[src/rtl/rom_download_router_pkg.sv]
// Shared types and the region decoder for the ROM download router.
package rom_download_pkg;

    typedef enum logic [1:0] {
        S_IDLE  = 2'd0,
        S_ISSUE = 2'd1,
        S_WAIT  = 2'd2
    } state_t;

    typedef enum logic [1:0] {
        RG_CPU  = 2'd0,
        RG_SPR  = 2'd1,
        RG_NONE = 2'd2
    } region_t;

    typedef struct packed {
        logic [24:0] addr;
        logic [7:0]  data;
    } fifo_entry_t;

    // Classify a download byte address; the limit is widened so base+size cannot wrap.
    function automatic region_t decode_region(input logic [24:0] addr,
                                              input logic [24:0] base,
                                              input logic [24:0] size);
        logic [25:0] lim_v;
        lim_v = {1'b0, base} + {1'b0, size};
        if ({1'b0, addr} < {1'b0, base}) begin
            return RG_CPU;
        end else if ({1'b0, addr} < lim_v) begin
            return RG_SPR;
        end else begin
            return RG_NONE;
        end
    endfunction

endpackage

[src/rtl/rom_download_router_fifo.sv]
// Small synchronous FIFO of download entries; head is the oldest entry (show-ahead).
module rom_download_fifo
    import rom_download_pkg::*;
#(
    parameter int FIFO_DEPTH = 4
) (
    input  logic        clk,
    input  logic        rst_n,
    input  logic        push,
    input  logic        pop,
    input  fifo_entry_t din,
    output logic        full,
    output logic        empty,
    output fifo_entry_t head
);
    localparam int AW = (FIFO_DEPTH > 1) ? $clog2(FIFO_DEPTH) : 1;
    localparam logic [AW:0] PTR_ONE = {{AW{1'b0}}, 1'b1};

    fifo_entry_t     mem_r [FIFO_DEPTH];
    logic [AW:0]     wr_ptr_r;
    logic [AW:0]     rd_ptr_r;

    assign empty = (wr_ptr_r == rd_ptr_r);
    assign full  = (wr_ptr_r[AW] != rd_ptr_r[AW]) &&
                   (wr_ptr_r[AW-1:0] == rd_ptr_r[AW-1:0]);
    assign head  = mem_r[rd_ptr_r[AW-1:0]];

    // Pointer update; push and pop in the same cycle are independent.
    always_ff @(posedge clk or negedge rst_n) begin
        if (!rst_n) begin
            wr_ptr_r <= '0;
            rd_ptr_r <= '0;
        end else begin
            if (push && !full) begin
                wr_ptr_r <= wr_ptr_r + PTR_ONE;
            end
            if (pop && !empty) begin
                rd_ptr_r <= rd_ptr_r + PTR_ONE;
            end
        end
    end

    // Entry storage; contents are don't-care until written.
    always_ff @(posedge clk) begin
        if (push && !full) begin
            mem_r[wr_ptr_r[AW-1:0]] <= din;
        end
    end

endmodule

[src/rtl/rom_download_router.sv]
// ROM download router: ioctl byte stream -> buffered, region-decoded sdram toggle writes.
// Optional feature macro ROM_CHECKSUM_EN adds a 16-bit checksum of acknowledged bytes.
module rom_download_router
    import rom_download_pkg::*;
#(
    parameter int          FIFO_DEPTH = 4,
    parameter logic [24:0] SP_BASE    = 25'h11000,
    parameter logic [24:0] SP_SIZE    = 25'h20000,
    parameter logic [7:0]  ROM_INDEX  = 8'd0
) (
    input  logic        clk_sys,
    input  logic        reset_n,
    input  logic        ioctl_downl,
    input  logic [7:0]  ioctl_index,
    input  logic        ioctl_wr,
    input  logic [24:0] ioctl_addr,
    input  logic [7:0]  ioctl_dout,
    output logic        port1_req,
    input  logic        port1_ack,
    output logic [22:0] port1_a,
    output logic [1:0]  port1_ds,
    output logic [15:0] port1_d,
    output logic        port2_req,
    input  logic        port2_ack,
    output logic [15:0] port2_a,
    output logic [1:0]  port2_ds,
    output logic [15:0] port2_d,
    output logic        port_we,
    output logic        rom_loaded,
`ifdef ROM_CHECKSUM_EN
    output logic [15:0] checksum,
`endif
    output logic        overflow
);
    state_t      state_r, state_s;
    region_t     sel_r, head_rg_s;
    fifo_entry_t din_s, head_s;
    logic        wr_r, downl_r, routed_r;
    logic        idx_match_s, push_req_s, push_s, start_s;
    logic        full_s, empty_s, pop_s, issue_cpu_s, issue_spr_s, ack_match_s;
    logic [16:0] offs_s;

    assign idx_match_s = (ioctl_index == ROM_INDEX);
    assign push_req_s  = ioctl_wr && !wr_r && ioctl_downl && idx_match_s;
    assign push_s      = push_req_s && !full_s;
    assign start_s     = ioctl_downl && !downl_r && idx_match_s;
    assign din_s       = '{addr: ioctl_addr, data: ioctl_dout};
    assign head_rg_s   = decode_region(head_s.addr, SP_BASE, SP_SIZE);
    // Only the low 17 offset bits reach the sprite bus, so subtract on those alone.
    assign offs_s      = head_s.addr[16:0] - SP_BASE[16:0];

    rom_download_fifo #(.FIFO_DEPTH(FIFO_DEPTH)) u_fifo (
        .clk   (clk_sys),
        .rst_n (reset_n),
        .push  (push_s),
        .pop   (pop_s),
        .din   (din_s),
        .full  (full_s),
        .empty (empty_s),
        .head  (head_s)
    );

    // Select the ack comparison for the port that owns the outstanding request.
    always_comb begin
        ack_match_s = 1'b0;
        if (sel_r == RG_SPR) begin
            ack_match_s = (port2_ack == port2_req);
        end else begin
            ack_match_s = (port1_ack == port1_req);
        end
    end

    // Next-state and one-cycle control strobes for the write sequencer.
    always_comb begin
        state_s     = state_r;
        pop_s       = 1'b0;
        issue_cpu_s = 1'b0;
        issue_spr_s = 1'b0;
        case (state_r)
            S_IDLE: begin
                if (!empty_s) begin
                    state_s = S_ISSUE;
                end else begin
                    state_s = S_IDLE;
                end
            end
            S_ISSUE: begin
                case (head_rg_s)
                    RG_CPU: begin
                        issue_cpu_s = 1'b1;
                        state_s     = S_WAIT;
                    end
                    RG_SPR: begin
                        issue_spr_s = 1'b1;
                        state_s     = S_WAIT;
                    end
                    default: begin
                        pop_s   = 1'b1;
                        state_s = S_IDLE;
                    end
                endcase
            end
            S_WAIT: begin
                if (ack_match_s) begin
                    pop_s   = 1'b1;
                    state_s = S_IDLE;
                end else begin
                    state_s = S_WAIT;
                end
            end
            default: state_s = S_IDLE;
        endcase
    end

    // Sequencer state register.
    always_ff @(posedge clk_sys or negedge reset_n) begin
        if (!reset_n) begin
            state_r <= S_IDLE;
        end else begin
            state_r <= state_s;
        end
    end

    // Strobe and download-enable history for edge detection.
    always_ff @(posedge clk_sys or negedge reset_n) begin
        if (!reset_n) begin
            wr_r    <= 1'b0;
            downl_r <= 1'b0;
        end else begin
            wr_r    <= ioctl_wr;
            downl_r <= ioctl_downl;
        end
    end

    // Port buses and toggle requests; while idle, req re-aligns to ack so no write is implied.
    always_ff @(posedge clk_sys or negedge reset_n) begin
        if (!reset_n) begin
            port1_req <= 1'b0;
            port1_a   <= 23'd0;
            port1_ds  <= 2'b00;
            port1_d   <= 16'd0;
            port2_req <= 1'b0;
            port2_a   <= 16'd0;
            port2_ds  <= 2'b00;
            port2_d   <= 16'd0;
            sel_r     <= RG_CPU;
        end else begin
            if (state_r == S_IDLE) begin
                port1_req <= port1_ack;
                port2_req <= port2_ack;
            end
            if (issue_cpu_s) begin
                port1_req <= ~port1_req;
                port1_a   <= head_s.addr[23:1];
                port1_ds  <= {head_s.addr[0], ~head_s.addr[0]};
                port1_d   <= {head_s.data, head_s.data};
                sel_r     <= RG_CPU;
            end
            if (issue_spr_s) begin
                port2_req <= ~port2_req;
                port2_a   <= {offs_s[14:0], offs_s[16]};
                port2_ds  <= {offs_s[15], ~offs_s[15]};
                port2_d   <= {head_s.data, head_s.data};
                sel_r     <= RG_SPR;
            end
        end
    end

    // Download status: start clears the sticky flags, completion waits for the FIFO to drain.
    always_ff @(posedge clk_sys or negedge reset_n) begin
        if (!reset_n) begin
            port_we    <= 1'b0;
            rom_loaded <= 1'b0;
            overflow   <= 1'b0;
            routed_r   <= 1'b0;
        end else begin
            port_we <= (ioctl_downl && idx_match_s) || !empty_s;
            if (start_s) begin
                rom_loaded <= 1'b0;
                routed_r   <= 1'b1;
            end else if (routed_r && !ioctl_downl && empty_s && (state_r == S_IDLE)) begin
                rom_loaded <= 1'b1;
                routed_r   <= 1'b0;
            end
            if (start_s) begin
                overflow <= 1'b0;
            end else if (push_req_s && full_s) begin
                overflow <= 1'b1;
            end
        end
    end

`ifdef ROM_CHECKSUM_EN
    // Running sum of bytes the sdram has acknowledged.
    always_ff @(posedge clk_sys or negedge reset_n) begin
        if (!reset_n) begin
            checksum <= 16'd0;
        end else if (start_s) begin
            checksum <= 16'd0;
        end else if (pop_s && (state_r == S_WAIT)) begin
            checksum <= checksum + {8'h00, head_s.data};
        end
    end
`endif

endmodule

[config.mk]
export PLATFORM = asap7
export DESIGN_NAME = rom_download_router
export DESIGN_NICKNAME = d
export VERILOG_FILES = /design/src/rtl/rom_download_router_pkg.sv /design/src/rtl/rom_download_router_fifo.sv /design/src/rtl/rom_download_router.sv
export SDC_FILE = /design/constraint.sdc
export NUM_CORES = 1
export LEC_CHECK = 0
export BUFFER_PORTS_ARGS = -buffer_cell BUFx4_ASAP7_75t_R
export CORE_MARGIN = 1.5
export CORE_UTILIZATION = 53
export CORNER = WC
export DETAILED_ROUTE_END_ITERATION = 12
export PLACE_DENSITY = 0.87
export SLEW_MARGIN = 5
export SYNTH_ARGS = -nofsm -noshare
export SYNTH_HDL_FRONTEND = slang
export SYNTH_SLANG_ARGS = --single-unit
[constraint.sdc]
# times in ps, capacitances in fF
create_clock -name clk_sys -period 580 [get_ports clk_sys]
set_input_delay 116 -clock clk_sys [delete_from_list [all_inputs] [get_ports clk_sys]]
set_output_delay 116 -clock clk_sys [all_outputs]
set_load 1 [all_outputs]
After elaboration in Yosys (flattened, before gate mapping)
Memory sizes are Yosys's and may differ from the RTL's.
Cells that the tools add are included.
Storage, ports and cells
  input port bits: 47
  output and inout bits: 80
  register bits: 93
  memories: 1
  bits in writable memories: 132
  logic and storage cells: 94
Operators by class
  $lt $le $gt $ge: 2
  muxes and demuxes: 28
  bitwise operators: 4
  $add $sub $neg: 3
  equality and inequality tests: 9
  reduce and logical (&&, ||, !) cells: 29
Memories
  u_fifo.mem_r: words 4, bits a word 33, rd ports 1, clocked after Yosys merged registers in 0, wr ports 1, line rom_download_router_fifo.sv:19  | fifo_entry_t mem_r [FIFO_DEPTH];
Operators with widths (count)
  $lt A25 B17 Y1 const B: 1
  $lt A25 B18 Y1 const B: 1
  $mux W1: 20
  $sub A17 B17 Y17 const B: 1
  $logic_and A1 B1 Y1: 14
  $mux W2: 6
  $reduce_bool A2 Y1: 5
  $logic_not A8 Y1: 1
  $add A3 B1 Y3 const B: 2
  $eq A2 B1 Y1 const B: 3
  $pmux W2 S3: 1
  $logic_not A1 Y1: 5
  $logic_not A2 Y1: 2
  $not A1 Y1: 4
  $eq A3 B3 Y1: 1
  $eq A1 B1 Y1: 2
  $eq A2 B2 Y1: 1
  $eq A2 B2 Y1 const B: 1
  $pmux W1 S2: 1
  $reduce_or A2 Y1: 1
  $logic_or A1 B1 Y1: 1
  $ne A1 B1 Y1: 1

Depth between registers and ports, before layout
Gate-level depths: netlist of the first run.
An unclocked memory read counts as a cell.
  depth after elaboration: 9
  depth in mapped cells: 11
  depth with buffers taken out: 7

By module
From an unflattened synthesis of the first run, not the netlist that was laid out.
Second synthesis, totals
  cell total of the unflattened synthesis: 1109
  area, all modules: 146.310 µm²
Modules (own cells, without submodules)
  rom_download_fifo: seq. area each 40.766 µm², instances 1, cells each 767, area an instance 94.799 µm²
  rom_download_router: seq. area each 26.536 µm², instances 1, cells each 342, area an instance 51.511 µm²

Worst setup path before layout of the first run
OpenSTA, ideal clock, no wires.
  kind: reg-to-reg
  from: register u_fifo.rd_ptr_r[1]
  to: register port2_a[2]
  buffers on the path: 3
  cell stages (with the launch flop): 10
  period minus slack after synthesis: 591.7 ps
  setup time: 34.0 ps
  required time: 546.0 ps
  setup slack: -11.7 ps
  arrival time: 557.6 ps
  path through: DFFASRHQNx1 -> BUFx6f -> BUFx2 -> NAND2x1 -> OA211x2 -> AO21x1 -> AOI211x1 -> NAND2x2 -> BUFx3 -> OA21x2
On the way
  cells in the longest elaborated chain, start to end: 7
  elaborated cells on any way between the ends: 9
  classes of those cells: add/sub (1); order compare (2); eq/ne (1); mux (4); memory (1)
Ends and longest elaborated chain
  start: declaration: line rom_download_router_fifo.sv:21  | logic [AW:0] rd_ptr_r;
  start signal: assignment: line rom_download_router_fifo.sv:38  | rd_ptr_r <= rd_ptr_r + PTR_ONE;
  $mem_v2 Z4 W33 (*)
  $lt A25 B18 Y1: line rom_download_router_pkg.sv:29  | end else if ({1'b0, addr} < lim_v) begin
  $mux W2: line rom_download_router_pkg.sv:29
  $mux W2: line rom_download_router_pkg.sv:27  | if ({1'b0, addr} < {1'b0, base}) begin
  $eq A2 B1 Y1: line rom_download_router.sv:88  | case (head_rg_s)
  $mux W1: line rom_download_router.sv:88
  $mux W1: line rom_download_router.sv:79  | case (state_r)
  end signal: assignment: line rom_download_router.sv:161  | port2_a <= {offs_s[14:0], offs_s[16]};
  end: declaration: line rom_download_router.sv:25  | output logic [15:0] port2_a,
Every way passes the cells marked *; elsewhere a longest branch is shown, timed or not.
A chain may end at the register's enable or synchronous reset.

Worst setup path after layout of the first run
  from: register u_fifo.rd_ptr_r[0]
  to: register port1_a[4]
On the way
  cells in the longest elaborated chain, start to end: 7
  elaborated cells on any way between the ends: 8
  classes of those cells: order compare (2); mux (4); reduce/logical (1); memory (1)
Ends and longest elaborated chain
  $mem_v2 Z4 W33 (*)
  $lt A25 B18 Y1: line rom_download_router_pkg.sv:29
  $mux W2: line rom_download_router_pkg.sv:29
  $mux W2: line rom_download_router_pkg.sv:27
  $logic_not A2 Y1: line rom_download_router.sv:88
  $mux W1: line rom_download_router.sv:88
  $mux W1: line rom_download_router.sv:79
  end signal: assignment: line rom_download_router.sv:154  | port1_a <= head_s.addr[23:1];
  end: declaration: line rom_download_router.sv:20  | output logic [22:0] port1_a,
Marks and branches as above.

==> results by group, run 1 <==
Synthesis
  – Post-Synthesis Cells: ~990
  – Synthesis Warnings: 1
  – Register bit total from synthesis: 208
  – Cell Area, Synth: 136 µm²
  – Post-synthesis sequential area ratio: 0.494
  – Yosys cell types: 30
  – Avg Cell Area, Syn: about 0.14 µm²

Timing
  – Tcrit/Tclk final: 1.02
  – PnR worst setup slack: -10.5 ps
  – Min Tclk post-route: 590 ps
  – Final setup fails: 39
  – Max Fclk: roughly 1700 MHz
  – Slew Viols, Final: 0
  – RSZ-0062 raised after global routing: true
  – Worst-Margin Slew: roughly 230 ps
  – Final Hold Viols: 0
  – Clock Skew: between 10 and 15 ps
  – Relative slew slack: 0.285

Layout
  – Fillcell total: between 1000 and 1500
  – Commonest non-fill, non-tap cells in the layout: OA21x2, NAND2x1, DFFHQNx1
  – Most common cell after layout, fill and taps aside: OA21x2
  – Final nets: about 1300
  – Area Overhead vs Synth: 19.9%
  – Multi-input logic area: about 59 µm²
  – Non-filler instance count after layout: between 1000 and 1500
  – ANT cells: 0
  – Layout cell share with drive strength beyond 1: 0.435
  – Final Core Density: 0.653
  – FF/Latch Area: just under 70 µm²

Clocking
  – Max Root-Sink Buffers: 3
  – CTS sink cnt: about 210
  – Clk root buf: BUFx4
  – CTS clock-pin slew for the worst setup and hold paths: 25 ps
  – Worst skew pair latency: around 140 ps
  – Clock H-tree levels: 1
  – CTS tree: done
  – Cts bufs inserted: 25

Run status
  – Failing checks: negative setup slack
  – Status: complete, but fails checks

Place
  – Dpl cells: ~1300
  – Detailed Place HPWL: around 1.8 mm
  – Final Wtd Congestion: between 0.5 and 0.6
  – IO buf count: approximately 130

Global routing
  – Gr usage total: 0.0829
  – Vias in the first global route: between 8000 and 9000
  – Global-route wire length before repair: ~4.1 mm
  – GRT overflow: 0
  – Pin count of the biggest net entering global routing: 57

Job
  – Max cap viols: 0

Detailed routing
  – Initial DRC count: 180
  – DRC: 0
  – Via count: slightly above 9000
  – WL final: about 2.7 mm
  – Post-route ant nets: 0
  – Routed length per instance: 2.00 µm
  – Routed vias/inst: 6.87
  – Initial DRT Pass Iterations: 3

Critical path
  – Reg-to-Reg Start: u_fifo.rd_ptr_r[0]$_DFFE_PN0P_
  – CP Data Required Time: ~700 ps
  – CP Capture Type: flop
  – Category of the most critical setup path: reg -> reg
  – Crit path max fanout: 5
  – CP startpoint: u_fifo.rd_ptr_r[0]$_DFFE_PN0P_
  – Crit start category: flop
  – WP data arrival: between 700 and 800 ps

Floorplan
  – Core Region: roughly 250 µm²
  – Starting Density: 0.545
  – Die area: ~360 µm²
  – Row count: between 50 and 60
  – Die H: 19.0 µm
  – Ports: 127
  – Die W: approximately 19 µm

Hold path
  – Hold Path Class: in -> async

Power
  – P_leak: 2.46 µW
  – P per Cell Area: roughly 3500 nW/µm²
  – VDD IR-drop max: 0.00194 V
worst max-delay path, stage by stage, from the launching register on:
cell	delay, ps
DFFASRHQNx1	117
BUFx3	45
BUFx6f	26
OA211x2	54
OR4x1	62
OA21x2	50
OR4x2	94
BUFx6f	40
BUFx12f	27
OR2x2	33
OA21x2	26
cells in the mapped netlist:
cell type	count	area share
DFFASRHQNx1	76	0.21
INVx2	3	0.0013
AOI21x1	10	0.0086
NOR2x1	9	0.0058
OA211x2	30	0.026
AND2x2	15	0.0096
OAI21x1	26	0.022
OA21x2	180	0.13
OR5x1	3	0.0026
AND3x1	12	0.0077
OR2x2	54	0.035
TIEHIx1	1	0.00032
BUFx3	8	0.0051
XOR2x2	3	0.0035
OR3x1	5	0.0032
XNOR2x2	9	0.011
INVx1	101	0.032
AND5x1	1	0.00086
BUFx6f	2	0.0021
NOR3x1	2	0.0024
DFFHQNx1	132	0.28
AOI211x1	2	0.0026
BUFx2	68	0.036
AND4x1	6	0.0045
AO221x1	2	0.0021
NAND2x2	1	0.0011
AO32x1	1	0.00086
NAND2x1	168	0.11
OR4x1	6	0.0045
AO21x1	52	0.033
flip-flops by register name, summed over array words and instances, names as in the netlist, 2 cells and up:
name,count
port1_ds,2
u_fifo.mem_r,132
u_fifo.rd_ptr_r,3
port1_a,23
port2_d,8
port2_ds,2
u_fifo.wr_ptr_r,3
port1_d,8
state_r,2
port2_a,16
cells by family after synthesis:
logic type | share of synthesized area
other | 0.000321
XOR/XNOR | 0.0141
AND/OR/NAND/NOR | 0.185
flip-flops | 0.494
AO/OA/AOI/OAI | 0.230
buffers and inverters | 0.0773
what timing repair did:
item / CTS / global route
resized for setup: 1 / 44
setup buffers: 4 / 12
gates cloned: 0 / 10
hold endpoints to repair: 2 / 0
pin swaps: 0 / 10
hold buffers: 2 / 0
endpoints found under the setup margin: 8 / 46
metrics by stage:
step	power (µW)	hold WS (ps)	instance area [µm²]	setup TNS [ps]	setup WS [ps]
6_report	567	9.47	164	-165	-10.5
5_1_grt	580	5.92	164	-689	-18.8
4_1_cts	568	15.4	160	0	3.16
3_5_place_dp	320	85.1	154	-1.22	-1.22
3_3_place_gp	320	84.6	154	0	7.45
2_1_floorplan	306	80.9	140	-160	-10.2
area by class of cell:
| cell class | instances | area share |
|---|---|---|
| Multi-Input combinational cell | 597 | 0.359 |
| Sequential cell | 208 | 0.412 |
| Timing Repair Buffer | 190 | 0.123 |
| Clock inverter | 4 | 0.00143 |
| Clock buffer | 39 | 0.0347 |
| Tie cell | 76 | 0.0203 |
| Tap cell | 116 | 0.0207 |
| Timing Repair inverter | 1 | 0.000267 |
| Inverter | 104 | 0.0283 |
report_power, final:
group,total [µW],internal (µW),switching [µW]
logic,25.6,11.3,12.5
clock network,255,143,112
registers,286,284,1.29
total,567,438,126
final timing paths:
| kind | to | slack [ps] | depth (start not counted) |
|---|---|---|---|
| max in group asynchronous | port2_ds[0]$_DFFE_PN0P_ | 405 | 2 |
| min in group clk_sys | downl_r$_DFF_PN0_ | 20 | 2 |
| worst max-delay path | port1_a[4]$_DFFE_PN0P_ | -10 | 10 |
| worst min register to register | port2_ds[0]$_DFFE_PN0P_ | 84 | 1 |
| worst min-delay path | port2_a[6]$_DFFE_PN0P_ | 9 | 1 |
| worst max register to register | port1_a[4]$_DFFE_PN0P_ | -10 | 10 |
layer usage:
layer	GRT usage	part of all wire	routed length, µm	up-vias
M1	-	-	-	3545
M2	0.206	0.39	1050	4979
M3	0.158	0.47	1250	556
M4	0.0214	0.10	276	94
M5	0.0215	0.037	98	2
M6	0	0	0	0
M7	0	0	0	-
Note: power is estimated with default switching activity, not from simulation.
==> inputs of run 2 (changes only) <==
Settings changed: SETUP_SLACK_MARGIN set to 30.0.
==> results by group, run 2 (synthesis gave the netlist of run 1 again) <==
Run status
  – Status: complete, no violations

Timing
  – Final Hold Viols: 0 (unchanged)
  – Tcrit/Tclk final: 0.983 (-0.0350)
  – Final setup fails: 0 (-100%)
  – Setup TNS: 0 ps (+165 ps)
  – Max Fclk: 1750 MHz (+3.6%)
  – Relative slew slack: 0.194 (-0.0906)
  – PnR worst setup slack: 9.80 ps (+20.3 ps)
  – Clock Skew: 10.9 ps (-0.137 ps)
  – Worst-Margin Slew: 258 ps (+29.0 ps)
  – Min Tclk post-route: 570 ps (-20.3 ps)
  – Slew Viols, Final: 0 (unchanged)
  – RSZ-0062 raised after global routing: true

Place
  – Pre-CTS setup slack: -6.93 ps (-5.71 ps)
  – Final Wtd Congestion: 0.551 (+1.9%)
  – IO buf count: 126 (unchanged)
  – Detailed Place HPWL: 1.90 mm (+4.4%)
  – Post-DP Area: 154 µm² (+0.29%)

Critical path
  – R2R Setup Slk: 10 ps (+20 ps)
  – CP Data Required Time: 704 ps (about the same)
  – R2r endpoint: port1_a[5]$_DFFE_PN0P_
  – WP data arrival: 694 ps (-21 ps)
  – Setup crit end: port1_a[5]$_DFFE_PN0P_
  – CP Capture Type: flop
  – Crit path max fanout: 15 (+10)
  – CP startpoint: u_fifo.rd_ptr_r[0]$_DFFE_PN0P_
  – Category of the most critical setup path: reg -> reg
  – Crit start category: flop
  – R2r worst-path depth: 8 (-2)
  – Reg-to-Reg Start: u_fifo.rd_ptr_r[0]$_DFFE_PN0P_

Global routing
  – M2 usage: 0.209 (+0.00354)
  – GR Util M4: 0.0201 (-0.00128)
  – GR peak layer: M2
  – Pin count of the biggest net entering global routing: 61 (+7.0%)
  – GRT overflow: 0 (unchanged)
  – Global-route wire length before repair: 4.16 mm (+1.8%)
  – Gr usage total: 0.0851 (+0.00218)
  – Vias in the first global route: 8272 (+0.21%)
  – M3 usage: 0.164 (+0.00562)

Floorplan
  – Row count: 58 (unchanged)
  – Starting Density: 0.545 (unchanged)
  – Ports: 127 (unchanged)
  – Die area: 362 µm² (unchanged)
  – Core Region: 250 µm² (unchanged)
  – Die H: 19.0 µm (unchanged)
  – Die W: 19.0 µm (unchanged)

Detailed routing
  – WL final: 2.62 mm (-2.2%)
  – Routed length per instance: 1.98 µm (-1.4%)
  – Post-route ant nets: 0 (unchanged)
  – Routed vias/inst: 6.86 (-0.18%)
  – Initial DRT Pass Iterations: 3 (unchanged)
  – DRC: 0 (unchanged)
  – Via count: 9084 (-1.0%)
  – Initial DRC count: 145 (-19%)

Power
  – Tot Pwr: 581 µW (+2.6%)
  – P_leak: 2.43 µW (-1.1%)
  – VDD IR-drop max: 0.00194 V (-0.17%)
  – P per Cell Area: 3570 nW/µm² (+3.0%)

Clocking
  – Worst skew pair latency: 139 ps (about the same)
  – Max Root-Sink Buffers: 3 (unchanged)
  – CTS clock-pin slew for the worst setup and hold paths: 23 ps (-2 ps)
  – CTS sink cnt: 208 (unchanged)
  – Clk root buf: BUFx4
  – CTS tree: done
  – Cts bufs inserted: 24 (-4.0%)
  – Clock H-tree levels: 1 (unchanged)

Job
  – Max cap viols: 0 (unchanged)

Layout
  – ANT cells: 0 (unchanged)
  – Commonest non-fill, non-tap cells in the layout: OA21x2, NAND2x1, DFFHQNx1
  – Fin area: 163 µm² (-0.41%)
  – Max reg flops: 132 (unchanged)
  – Layout cell share with drive strength beyond 1: 0.433 (-0.00184)
  – Area Overhead vs Synth: 19.4%
  – Final nets: 1238 (-0.96%)
  – Most common cell after layout, fill and taps aside: OA21x2
  – Final Core Density: 0.651 (-0.00268)

Hold path
  – Hold Path Class: in -> async
## run 2: changes by cell type in the layout (fill, tap and decap cells not counted), sizes merged
cell	delta
BUF	-8
INV	-3
## run 2: routing by layer
layer / up-vias / wire (µm)
M3: 523 / 1240
M2: 4948 / 1010
M1: 3522 / -
M5: 0 / 94
M4: 91 / 269
M6: 0 / 0
M7: - / 0
## run 2: how the worst min path moves through the flow
stage	start	to	slack, ps	cells after the start
after global routing	ioctl_wr	wr_r$_DFF_PN0_	6	2
after floorplan	port1_ds[0]$_DFFE_PN0P_	port1_ds[0]$_DFFE_PN0P_	81	1
after CTS	ioctl_wr	wr_r$_DFF_PN0_	15	2
final	reset_n	port2_a[5]$_DFFE_PN0P_	15	1
after global placement	overflow$_DFFE_PN0P_	overflow$_DFFE_PN0P_	85	1
after detailed placement	overflow$_DFFE_PN0P_	overflow$_DFFE_PN0P_	86	1
## run 2: power by group
group	total, µW	switching (µW)	internal [µW]
registers	286	1.29	284
clock network	269	112	157
logic	25.8	12.7	11.4
## run 2: timing repair
item,4_1_cts,5_1_grt
hold buffers,2,0
hold endpoints to repair,2,0
setup endpoints to repair,124,125
setup buffers,3,3
pin swaps,5,2
gates resized for setup,25,10
gates cloned,6,0
## run 2: final cells by class
cell class / count / area [µm²]
multi-input combinational: 597 / 59.0
clock buffer: 41 / 6.23
sequential: 208 / 67.3
timing repair buffer: 180 / 18.9
tap: 116 / 3.38
clock inverter: 2 / 0.117
fill: 1223 / 87.5
tie: 76 / 3.32
inverter: 104 / 4.67
## run 2: critical path, stage by stage (launching register included)
cell and delay, ps:
DFFASRHQNx1 104, INVx2 49, OA211x2 79, OR4x1 64, OA21x2 46, OR4x2 96
BUFx6f 48, OR2x2 39, OA21x2 26
## run 2: per-stage QoR
step	cells	hold WS [ps]
floorplan	1063	80.7
global placement	1267	85.3
detailed placement	1267	85.5
CTS	1321	15.2
global route	1324	6.41
finish	1324	14.9
==> inputs of run 3 (changes only) <==
Settings changed: CORE_UTILIZATION 53 to 60, PLACE_DENSITY 0.87 to 0.92.
Clock period 580 ps to 675 ps, I/O delays scaled along.
==> results by group, run 3 (synthesis gave the netlist of run 1 again) <==
Detailed routing
  – WL final: 2.45 mm (-6.3%)
  – DRC: 0 (unchanged)
  – Routed length per instance: 1.91 µm (-3.6%)
  – Initial DRC count: 208 (+43%)
  – Initial DRT Pass Iterations: 4 (+1)
  – Routed vias/inst: 6.85 (-0.19%)
  – Post-route ant nets: 0 (unchanged)
  – Via count: 8813 (-3.0%)

Global routing
  – Gr usage total: 0.0893 (+0.00420)
  – Vias in the first global route: 7981 (-3.5%)
  – Pin count of the biggest net entering global routing: 67 (+9.8%)
  – Global-route wire length before repair: 3.92 mm (-5.8%)
  – GRT overflow: 0 (unchanged)

Power
  – P per Cell Area: 3080 nW/µm² (-14%)
  – VDD IR-drop max: 0.00140 V (-28%)
  – P_leak: 2.28 µW (-6.3%)

Floorplan
  – Row count: 55 (-5.2%)
  – Ports: 127 (unchanged)
  – Die W: 18.1 µm (-5.1%)
  – Starting Density: 0.612 (+0.0669)
  – Core Region: 223 µm² (-11%)
  – Die H: 18.1 µm (-5.1%)
  – Die area: 327 µm² (-9.9%)

Timing
  – Slew Viols, Final: 0 (unchanged)
  – Min Tclk post-route: 624 ps (+53.7 ps)
  – Worst-Margin Slew: 238 ps (-19.8 ps)
  – Tcrit/Tclk final: 0.924 (-0.0588)
  – Setup TNS: 0 ps (unchanged)
  – Final Hold Viols: 0 (unchanged)
  – Hold WS: 11.9 ps (-2.99 ps)
  – Max Fclk: 1600 MHz (-8.6%)
  – Final setup fails: 0 (unchanged)
  – Relative slew slack: 0.256 (+0.0618)
  – PnR worst setup slack: 51.1 ps (+41.3 ps)
  – Clock Skew: 11.8 ps (+0.888 ps)
  – RSZ-0062 raised after global routing: false

Place
  – Pre-CTS setup slack: 34.6 ps (+41.5 ps)
  – IO buf count: 126 (unchanged)
  – Detailed Place HPWL: 1.75 mm (-8.0%)
  – Final Wtd Congestion: 0.549 (-0.36%)
  – Post-DP Area: 152 µm² (-1.7%)
  – Dpl cells: 1242 (-2.0%)

Critical path
  – Crit start category: flop
  – CP Data Required Time: 783 ps (+79 ps)
  – WP data arrival: 731 ps (+37 ps)
  – Crit path max fanout: 36 (+21)
  – Category of the most critical setup path: reg -> reg
  – CP Capture Type: flop

Layout
  – Commonest non-fill, non-tap cells in the layout: OA21x2, NAND2x1, BUFx4, DFFHQNx1, INVx1
  – Area Overhead vs Synth: 15.8%
  – Non-filler instance count after layout: 1287 (-2.8%)
  – ANT cells: 0 (unchanged)
  – Multi-input logic area: 58.6 µm² (-0.59%)
  – Final nets: 1207 (-2.5%)
  – Most common cell after layout, fill and taps aside: OA21x2
  – FF/Latch Area: 67.3 µm² (unchanged)
  – Max reg flops: 132 (unchanged)
  – Fillcell total: 1061 (-13%)
  – Layout cell share with drive strength beyond 1: 0.413 (-0.0200)
  – Fin area: 158 µm² (-3.0%)

Clocking
  – Post-CTS Hold Fix Bufs: 0 (-2)
  – Worst skew pair latency: 138 ps (about the same)
  – Max Root-Sink Buffers: 3 (unchanged)
  – CTS tree: done
  – Clock H-tree levels: 1 (unchanged)
  – Postcts setup bufs: 0 (-3)
  – CTS clock-pin slew for the worst setup and hold paths: 23 ps (about the same)
  – Clk root buf: BUFx4
  – Cts bufs inserted: 25 (+4.2%)
  – CTS sink cnt: 208 (unchanged)

Job
  – Max cap viols: 0 (unchanged)

Hold path
  – Hold Path Class: in -> reg

Run status
  – Status: complete, no violations
run 3: cell types whose count changed in the layout (fill, tap and decap cells not counted), moves of 2 or more:
cell / before / now
BUFx6f: 17 / 4
BUFx2: 24 / 19
BUFx10: 5 / 1
BUFx3: 9 / 5
BUFx4f: 9 / 5
BUFx4: 130 / 132
BUFx8: 25 / 23
run 3: metrics by stage:
step            util  total power [µW]
2_1_floorplan      -               263
3_3_place_gp   0.680               275
3_5_place_dp   0.680               275
4_1_cts        0.707               488
5_1_grt        0.708               500
6_report       0.708               487
run 3: worst max-delay path: stages (launching register included):
cell	delay [ps]
DFFASRHQNx1	81
BUFx3	76
NAND2x1	22
OA211x2	62
OR4x1	80
OA21x2	54
OR4x1	76
BUFx4f	63
NAND2x1	35
OA21x2	36
run 3: area by class of cell:
class	instances	area share
inverter	104	0.0292
timing repair buffer	147	0.0942
sequential	208	0.426
multi-input combinational	598	0.371
clock buffer	43	0.0376
tap	110	0.0203
clock inverter	1	0.000277
tie	76	0.0211
run 3: report_power, final:
group	total, µW	internal, µW	switching, µW	leakage, µW
combinational	21.6	9.47	10.6	1.59
clock	219	125	94.5	0.106
sequential	246	244	1.11	0.588
run 3: routing by layer:
metal,track usage,wire [µm],share of wire,up-vias
M7,0,0,0,-
M6,0,0,0,0
M5,0.0224,95,0.039,0
M4,0.0236,297,0.12,96
M3,0.172,1130,0.46,548
M2,0.220,934,0.38,4708
M1,-,-,-,3461
run 3: final timing paths:
| path | startpoint | endpoint | slack (ps) | depth (start not counted) |
|---|---|---|---|---|
| setup / recovery | u_fifo.rd_ptr_r[1]$_DFFE_PN0P_ | port1_req$_DFFE_PN0P_ | 51 | 9 |
| hold / removal | ioctl_downl | downl_r$_DFF_PN0_ | 12 | 1 |
| setup reg to reg | u_fifo.rd_ptr_r[1]$_DFFE_PN0P_ | port1_req$_DFFE_PN0P_ | 51 | 9 |
| hold reg to reg | port2_a[13]$_DFFE_PN0P_ | port2_a[13]$_DFFE_PN0P_ | 87 | 1 |
| max in group asynchronous | reset_n | port1_a[1]$_DFFE_PN0P_ | 457 | 2 |
| min in group asynchronous | reset_n | port1_a[3]$_DFFE_PN0P_ | 32 | 1 |
run 3: repair_timing:
item | in CTS | in global routing
endpoints found under the setup margin | 0 | 49
endpoints found under the hold margin | 0 | 0
resized for setup | 0 | 6
